--- config.mk ---
export PLATFORM = asap7
export DESIGN_NAME = ifid_queue
export DESIGN_NICKNAME = d
export VERILOG_FILES = /design/src/rtl/ifid_pkg.sv /design/src/rtl/ifid_ptr_ctrl.sv /design/src/rtl/ifid_queue.sv
export SDC_FILE = /design/constraint.sdc
export NUM_CORES = 1
export LEC_CHECK = 0
export BUFFER_PORTS_ARGS = -buffer_cell BUFx2_ASAP7_75t_R
export CAP_MARGIN = 0
export CORE_ASPECT_RATIO = 1.75
export CORE_MARGIN = 1
export CORE_UTILIZATION = 39
export CORNER = BC
export DETAILED_ROUTE_END_ITERATION = 7
export PLACE_DENSITY_LB_ADDON = 0.05
export SYNTH_ARGS = -nofsm -noshare
export SYNTH_HDL_FRONTEND = slang
export SYNTH_SLANG_ARGS = --single-unit
--- constraint.sdc ---
# times in ps, capacitances in fF
create_clock -name clk -period 369 [get_ports clk]
set_input_delay 55.35 -clock clk [delete_from_list [all_inputs] [get_ports clk]]
set_output_delay 55.35 -clock clk [all_outputs]
set_load 0.5 [all_outputs]
--- src/rtl/ifid_pkg.sv ---
// Shared constants and helpers for the IF/ID instruction queue.
package ifid_pkg;

  localparam int unsigned PC_W_DEF    = 32;
  localparam int unsigned INSTR_W_DEF = 32;

  // All-zero encoding is presented to ID as a bubble when the queue is empty.
  localparam logic [INSTR_W_DEF-1:0] NOP_INSTR = '0;

  // Ceiling log2, used to size pointers and the occupancy counter.
  function automatic int unsigned clog2(input int unsigned n);
    int unsigned r;
    r = 0;
    while ((32'd1 << r) < n) begin
      r = r + 1;
    end
    return r;
  endfunction

endpackage

--- src/rtl/ifid_ptr_ctrl.sv ---
// Read/write pointer and occupancy control for the IF/ID queue.
module ifid_ptr_ctrl
  import ifid_pkg::*;
#(
  parameter int unsigned DEPTH = 4
) (
  input  logic                    clk,
  input  logic                    reset,
  input  logic                    flush,
  input  logic                    push_req,
  input  logic                    pop_req,
  output logic                    push_en,
  output logic                    pop_en,
  output logic                    in_ready,
  output logic                    out_valid,
  output logic [clog2(DEPTH)-1:0] rd_ptr,
  output logic [clog2(DEPTH)-1:0] wr_ptr,
  output logic [clog2(DEPTH):0]   count
);

  localparam int unsigned PtrW = clog2(DEPTH);
  localparam int unsigned CntW = PtrW + 1;
  localparam logic [CntW-1:0] FullCnt = CntW'(DEPTH);
  localparam logic [PtrW-1:0] LastPtr = PtrW'(DEPTH - 1);

  logic [PtrW-1:0] rd_ptr_q, rd_ptr_d;
  logic [PtrW-1:0] wr_ptr_q, wr_ptr_d;
  logic [CntW-1:0] count_q, count_d;

  // Handshake qualification: full blocks push even if a pop happens the same cycle.
  always_comb begin
    in_ready  = (count_q < FullCnt);
    out_valid = (count_q != '0);
    push_en   = push_req & in_ready & ~flush;
    pop_en    = pop_req & out_valid & ~flush;
  end

  // Next-state for pointers and occupancy; flush overrides any handshake.
  always_comb begin
    rd_ptr_d = rd_ptr_q;
    wr_ptr_d = wr_ptr_q;
    count_d  = count_q;
    if (flush) begin
      rd_ptr_d = '0;
      wr_ptr_d = '0;
      count_d  = '0;
    end else begin
      if (push_en) begin
        wr_ptr_d = (wr_ptr_q == LastPtr) ? '0 : wr_ptr_q + PtrW'(1);
      end
      if (pop_en) begin
        rd_ptr_d = (rd_ptr_q == LastPtr) ? '0 : rd_ptr_q + PtrW'(1);
      end
      case ({push_en, pop_en})
        2'b10:   count_d = count_q + CntW'(1);
        2'b01:   count_d = count_q - CntW'(1);
        default: count_d = count_q;
      endcase
    end
  end

  // State register with asynchronous clear.
  always_ff @(posedge clk or negedge reset) begin
    if (!reset) begin
      rd_ptr_q <= '0;
      wr_ptr_q <= '0;
      count_q  <= '0;
    end else begin
      rd_ptr_q <= rd_ptr_d;
      wr_ptr_q <= wr_ptr_d;
      count_q  <= count_d;
    end
  end

  assign rd_ptr = rd_ptr_q;
  assign wr_ptr = wr_ptr_q;
  assign count  = count_q;

endmodule

--- src/rtl/ifid_queue.sv ---
// IF/ID decoupling queue: FIFO of fetched (PC, instruction) pairs feeding decode.
module ifid_queue
  import ifid_pkg::*;
#(
  parameter int unsigned PC_W    = PC_W_DEF,
  parameter int unsigned INSTR_W = INSTR_W_DEF,
  parameter int unsigned DEPTH   = 4
) (
  input  logic                 clk,
  input  logic                 reset,
  input  logic                 flush,
  input  logic                 in_valid,
  output logic                 in_ready,
  input  logic [PC_W-1:0]      in_pc,
  input  logic [INSTR_W-1:0]   in_instr,
  output logic                 out_valid,
  input  logic                 out_ready,
  output logic [PC_W-1:0]      out_pc,
  output logic [INSTR_W-1:0]   out_instr,
  output logic [clog2(DEPTH):0] count
);

  localparam int unsigned PtrW = clog2(DEPTH);

  logic            push_en;
  logic            pop_en;
  logic [PtrW-1:0] rd_ptr;
  logic [PtrW-1:0] wr_ptr;

  logic [PC_W-1:0]    pc_mem    [DEPTH];
  logic [INSTR_W-1:0] instr_mem [DEPTH];

  ifid_ptr_ctrl #(
    .DEPTH (DEPTH)
  ) u_ptr_ctrl (
    .clk       (clk),
    .reset     (reset),
    .flush     (flush),
    .push_req  (in_valid),
    .pop_req   (out_ready),
    .push_en   (push_en),
    .pop_en    (pop_en),
    .in_ready  (in_ready),
    .out_valid (out_valid),
    .rd_ptr    (rd_ptr),
    .wr_ptr    (wr_ptr),
    .count     (count)
  );

  // Storage write; contents are not reset since occupancy alone defines validity.
  always_ff @(posedge clk) begin
    if (push_en) begin
      pc_mem[wr_ptr]    <= in_pc;
      instr_mem[wr_ptr] <= in_instr;
    end
  end

  // Head read mux; an empty queue presents a zero-PC NOP bubble.
  always_comb begin
    out_pc    = '0;
    out_instr = INSTR_W'(NOP_INSTR);
    if (out_valid) begin
      out_pc    = pc_mem[rd_ptr];
      out_instr = instr_mem[rd_ptr];
    end
  end

endmodule

==> results.toml <==
[outcome]
status = "finished clean"

[sta]
fin_worst_skew_ps = 4.42
max_freq_ghz = 3.02
grt_setup_unrepaired = "false"
slew_headroom_pct = 57.5
period_share_pct = 89.8
tightest_slew_ps = 136
fin_ws_ps = 37.6
drv_slew = 0
setup_violations = 0
period_minus_slack_ps = 331
finalHoldViolCount = 0
fin_setup_tns_ps = 0

[layout]
drive_above_1_share_pct = 38.9
nets = 1541
nFillCells = 2348
final_cells = 1688
area_delta_synth_final_pct = 7.61
n_antenna_cell = 0
stdcell_area_um2 = 195

[global_route]
grt_overflow = 0
grt_max_degree = 66
grt_pass1_wl_um = 5600
grt_pass1_vias = 10500
grt_use_total_pct = 7.69

[cts]
clkTransAtPathRegs_ps = 18
clockRootBuffer = "BUFx8"
clock_latency_ps = 62
cts_tree = "done"
clkSinkCount = 263
cts_resized = 0
clk_path_buf_depth = 3
htreeDepth = 1
cts_inserted_buffers = 15
post-cts-setup-buffers = 0

[detailed_routing]
wl_per_cell_um = 2.14
drt-vias-per-instance = 6.59
vias = 11100
drc_errors = 0
wirelength_um = 3610
ant_nets = 0
first_iter_violations = 268
drtPass1Iterations = 4

[yosys]
ys_seq_area_share_pct = 42.7
syn_inst = 1382
synth_commonest_cells = "DFFHQNx1 (256), NOR2x1 (256), AO21x2 (167)"
synth_area_leader_cell = "DFFHQNx1"
yosys.area.top_type_share_pct = 41.2
async_flop_share_pct = 2.66
ys_types = 30
avgSynthCellArea_um2 = 0.131
netlist_area_um2 = 181
yosys_warnings = 1
synth_area_leaders = "DFFHQNx1 (41%), NOR2x1 (12%), AO21x2 (9.4%)"
synth-seq-cells = 263
synthFlopType = "DFFHQNx1"

[die]
fp.dieW_um = 18.3
die_y_um = 30.5
fp.dieArea_um2 = 558
rows = 105
ios = 138
start_util_pct = 39.3
core_area_um2 = 461

[placement]
postPlaceCellArea_um2 = 188
dp_slack_ps = 107
dp.cells = 1661
finalWeightedCongestion = 0.520
io_buffers = 137
dp_hpwl_um = 2300

[setup_path]
cp_data_required_time_ps = 314
crit_arrival_ps = 276
crit_type = "reg -> out"
cp-end-kind = "output pin"
path_max_fanout = 33
crit_path_start_kind = "flip-flop"

[pwr]
power_density_mw_per_mm2 = 25900
finalPower_w = 0.00505
leakage_nw = 118
ir_worst_vdd_mv = 10.5

[hold_path]
min_path_type = "in -> reg"

[run]
cap_viol_max_count = 0
==> layout by cell type (no fill, tap or decap), types with 2 or more instances in the layout <==
cell / n
NOR2x1: 256
DFFHQNx1: 256
AO21x2: 167
BUFx2: 141
INVx1: 140
NAND2x1: 132
OA211x2: 128
AO21x1: 89
OA21x2: 68
BUFx3: 26
BUFx16f: 12
BUFx6f: 10
DFFASRHQNx1: 7
TIEHIx1: 7
OR3x1: 4
AND5x2: 4
AND2x2: 3
AND3x1: 3
BUFx8: 3
AND4x1: 2
AOI21x1: 2
OAI21x1: 2
XNOR2x2: 2
INVx3: 2
BUFx24: 2
==> worst max-delay path: stages, from the launching register on <==
cell and delay (ps):
DFFASRHQNx1 73, BUFx3 39, NAND2x1 23, OA211x2 22, OA21x2 17, BUFx2 13
==> sequential cells by signal, indices dropped and copies added, names as in the netlist <==
name,cells
instr_mem,128
pc_mem,128
u_ptr_ctrl.count,3
u_ptr_ctrl.rd_ptr,2
u_ptr_ctrl.wr_ptr,2
==> power breakdown <==
| group | switching, W | internal (W) | leakage, nW |
|---|---|---|---|
| clock | 0.000401 | 0.000428 | 5.87 |
| sequential | 0.000392 | 0.00196 | 38.9 |
| combinational | 0.000723 | 0.00115 | 73.0 |
| total | 0.00152 | 0.00354 | 118 |
==> cell families after synthesis <==
family	synth area share [%]
AO/OA/AOI/OAI	26.3
AND/OR/NAND/NOR	20.0
flip-flops	42.7
buffers and inverters	10.7
XOR/XNOR	0.177
adder cells (fa/ha/maj)	0.113
other	0.0242
==> cell type report <==
| cell class | instances | area, um2 | share of cell area (%) |
|---|---|---|---|
| Clock buffer | 19 | 5.44 | 2.79 |
| Clock inverter | 5 | 0.948 | 0.486 |
| Inverter | 141 | 6.18 | 3.17 |
| Multi-Input combinational cell | 867 | 84.7 | 43.4 |
| Sequential cell | 263 | 77.3 | 39.7 |
| Tap cell | 210 | 6.12 | 3.14 |
| Tie cell | 7 | 0.306 | 0.157 |
| Timing Repair Buffer | 176 | 13.9 | 7.15 |
==> what timing repair did <==
item / in CTS / in global routing
setup endpoints to repair: 0 / 0
hold buffers: 3 / 0
hold endpoints to repair: 8 / 0
==> through the flow <==
step / utilization [%] / hold slack (ps)
2_1_floorplan: - / 38.4
3_3_place_gp: 40.9 / 46.5
3_5_place_dp: 40.9 / 46.5
4_1_cts: 42.3 / 3.32
5_1_grt: 42.3 / 2.97
6_report: 42.3 / 6.08
==> per-layer routing <==
metal  global-route usage [%]  up-vias  wire (um)
M2                       17.8     6027       1560
M3                       15.8      346       1730
M4                       1.77       71        203
M7                          0        -          0
M6                          0        0          0
M1                          -     4683          -
M5                       1.99        0        118
==> final timing paths <==
check | slack, ps | start | cells after the start | end
setup / recovery | 38 | u_ptr_ctrl.rd_ptr[0] | 5 | out_instr[25]
hold reg to reg | 47 | instr_mem[1][23] | 2 | instr_mem[1][23]
max in group asynchronous | 342 | reset | 3 | u_ptr_ctrl.rd_ptr[1]
setup reg to reg | 114 | u_ptr_ctrl.count[2] | 4 | instr_mem[2][30]
min in group asynchronous | 11 | reset | 3 | u_ptr_ctrl.count[1]
hold / removal | 6 | in_instr[27] | 2 | instr_mem[1][27]
Power figures use the tool's default switching activity.
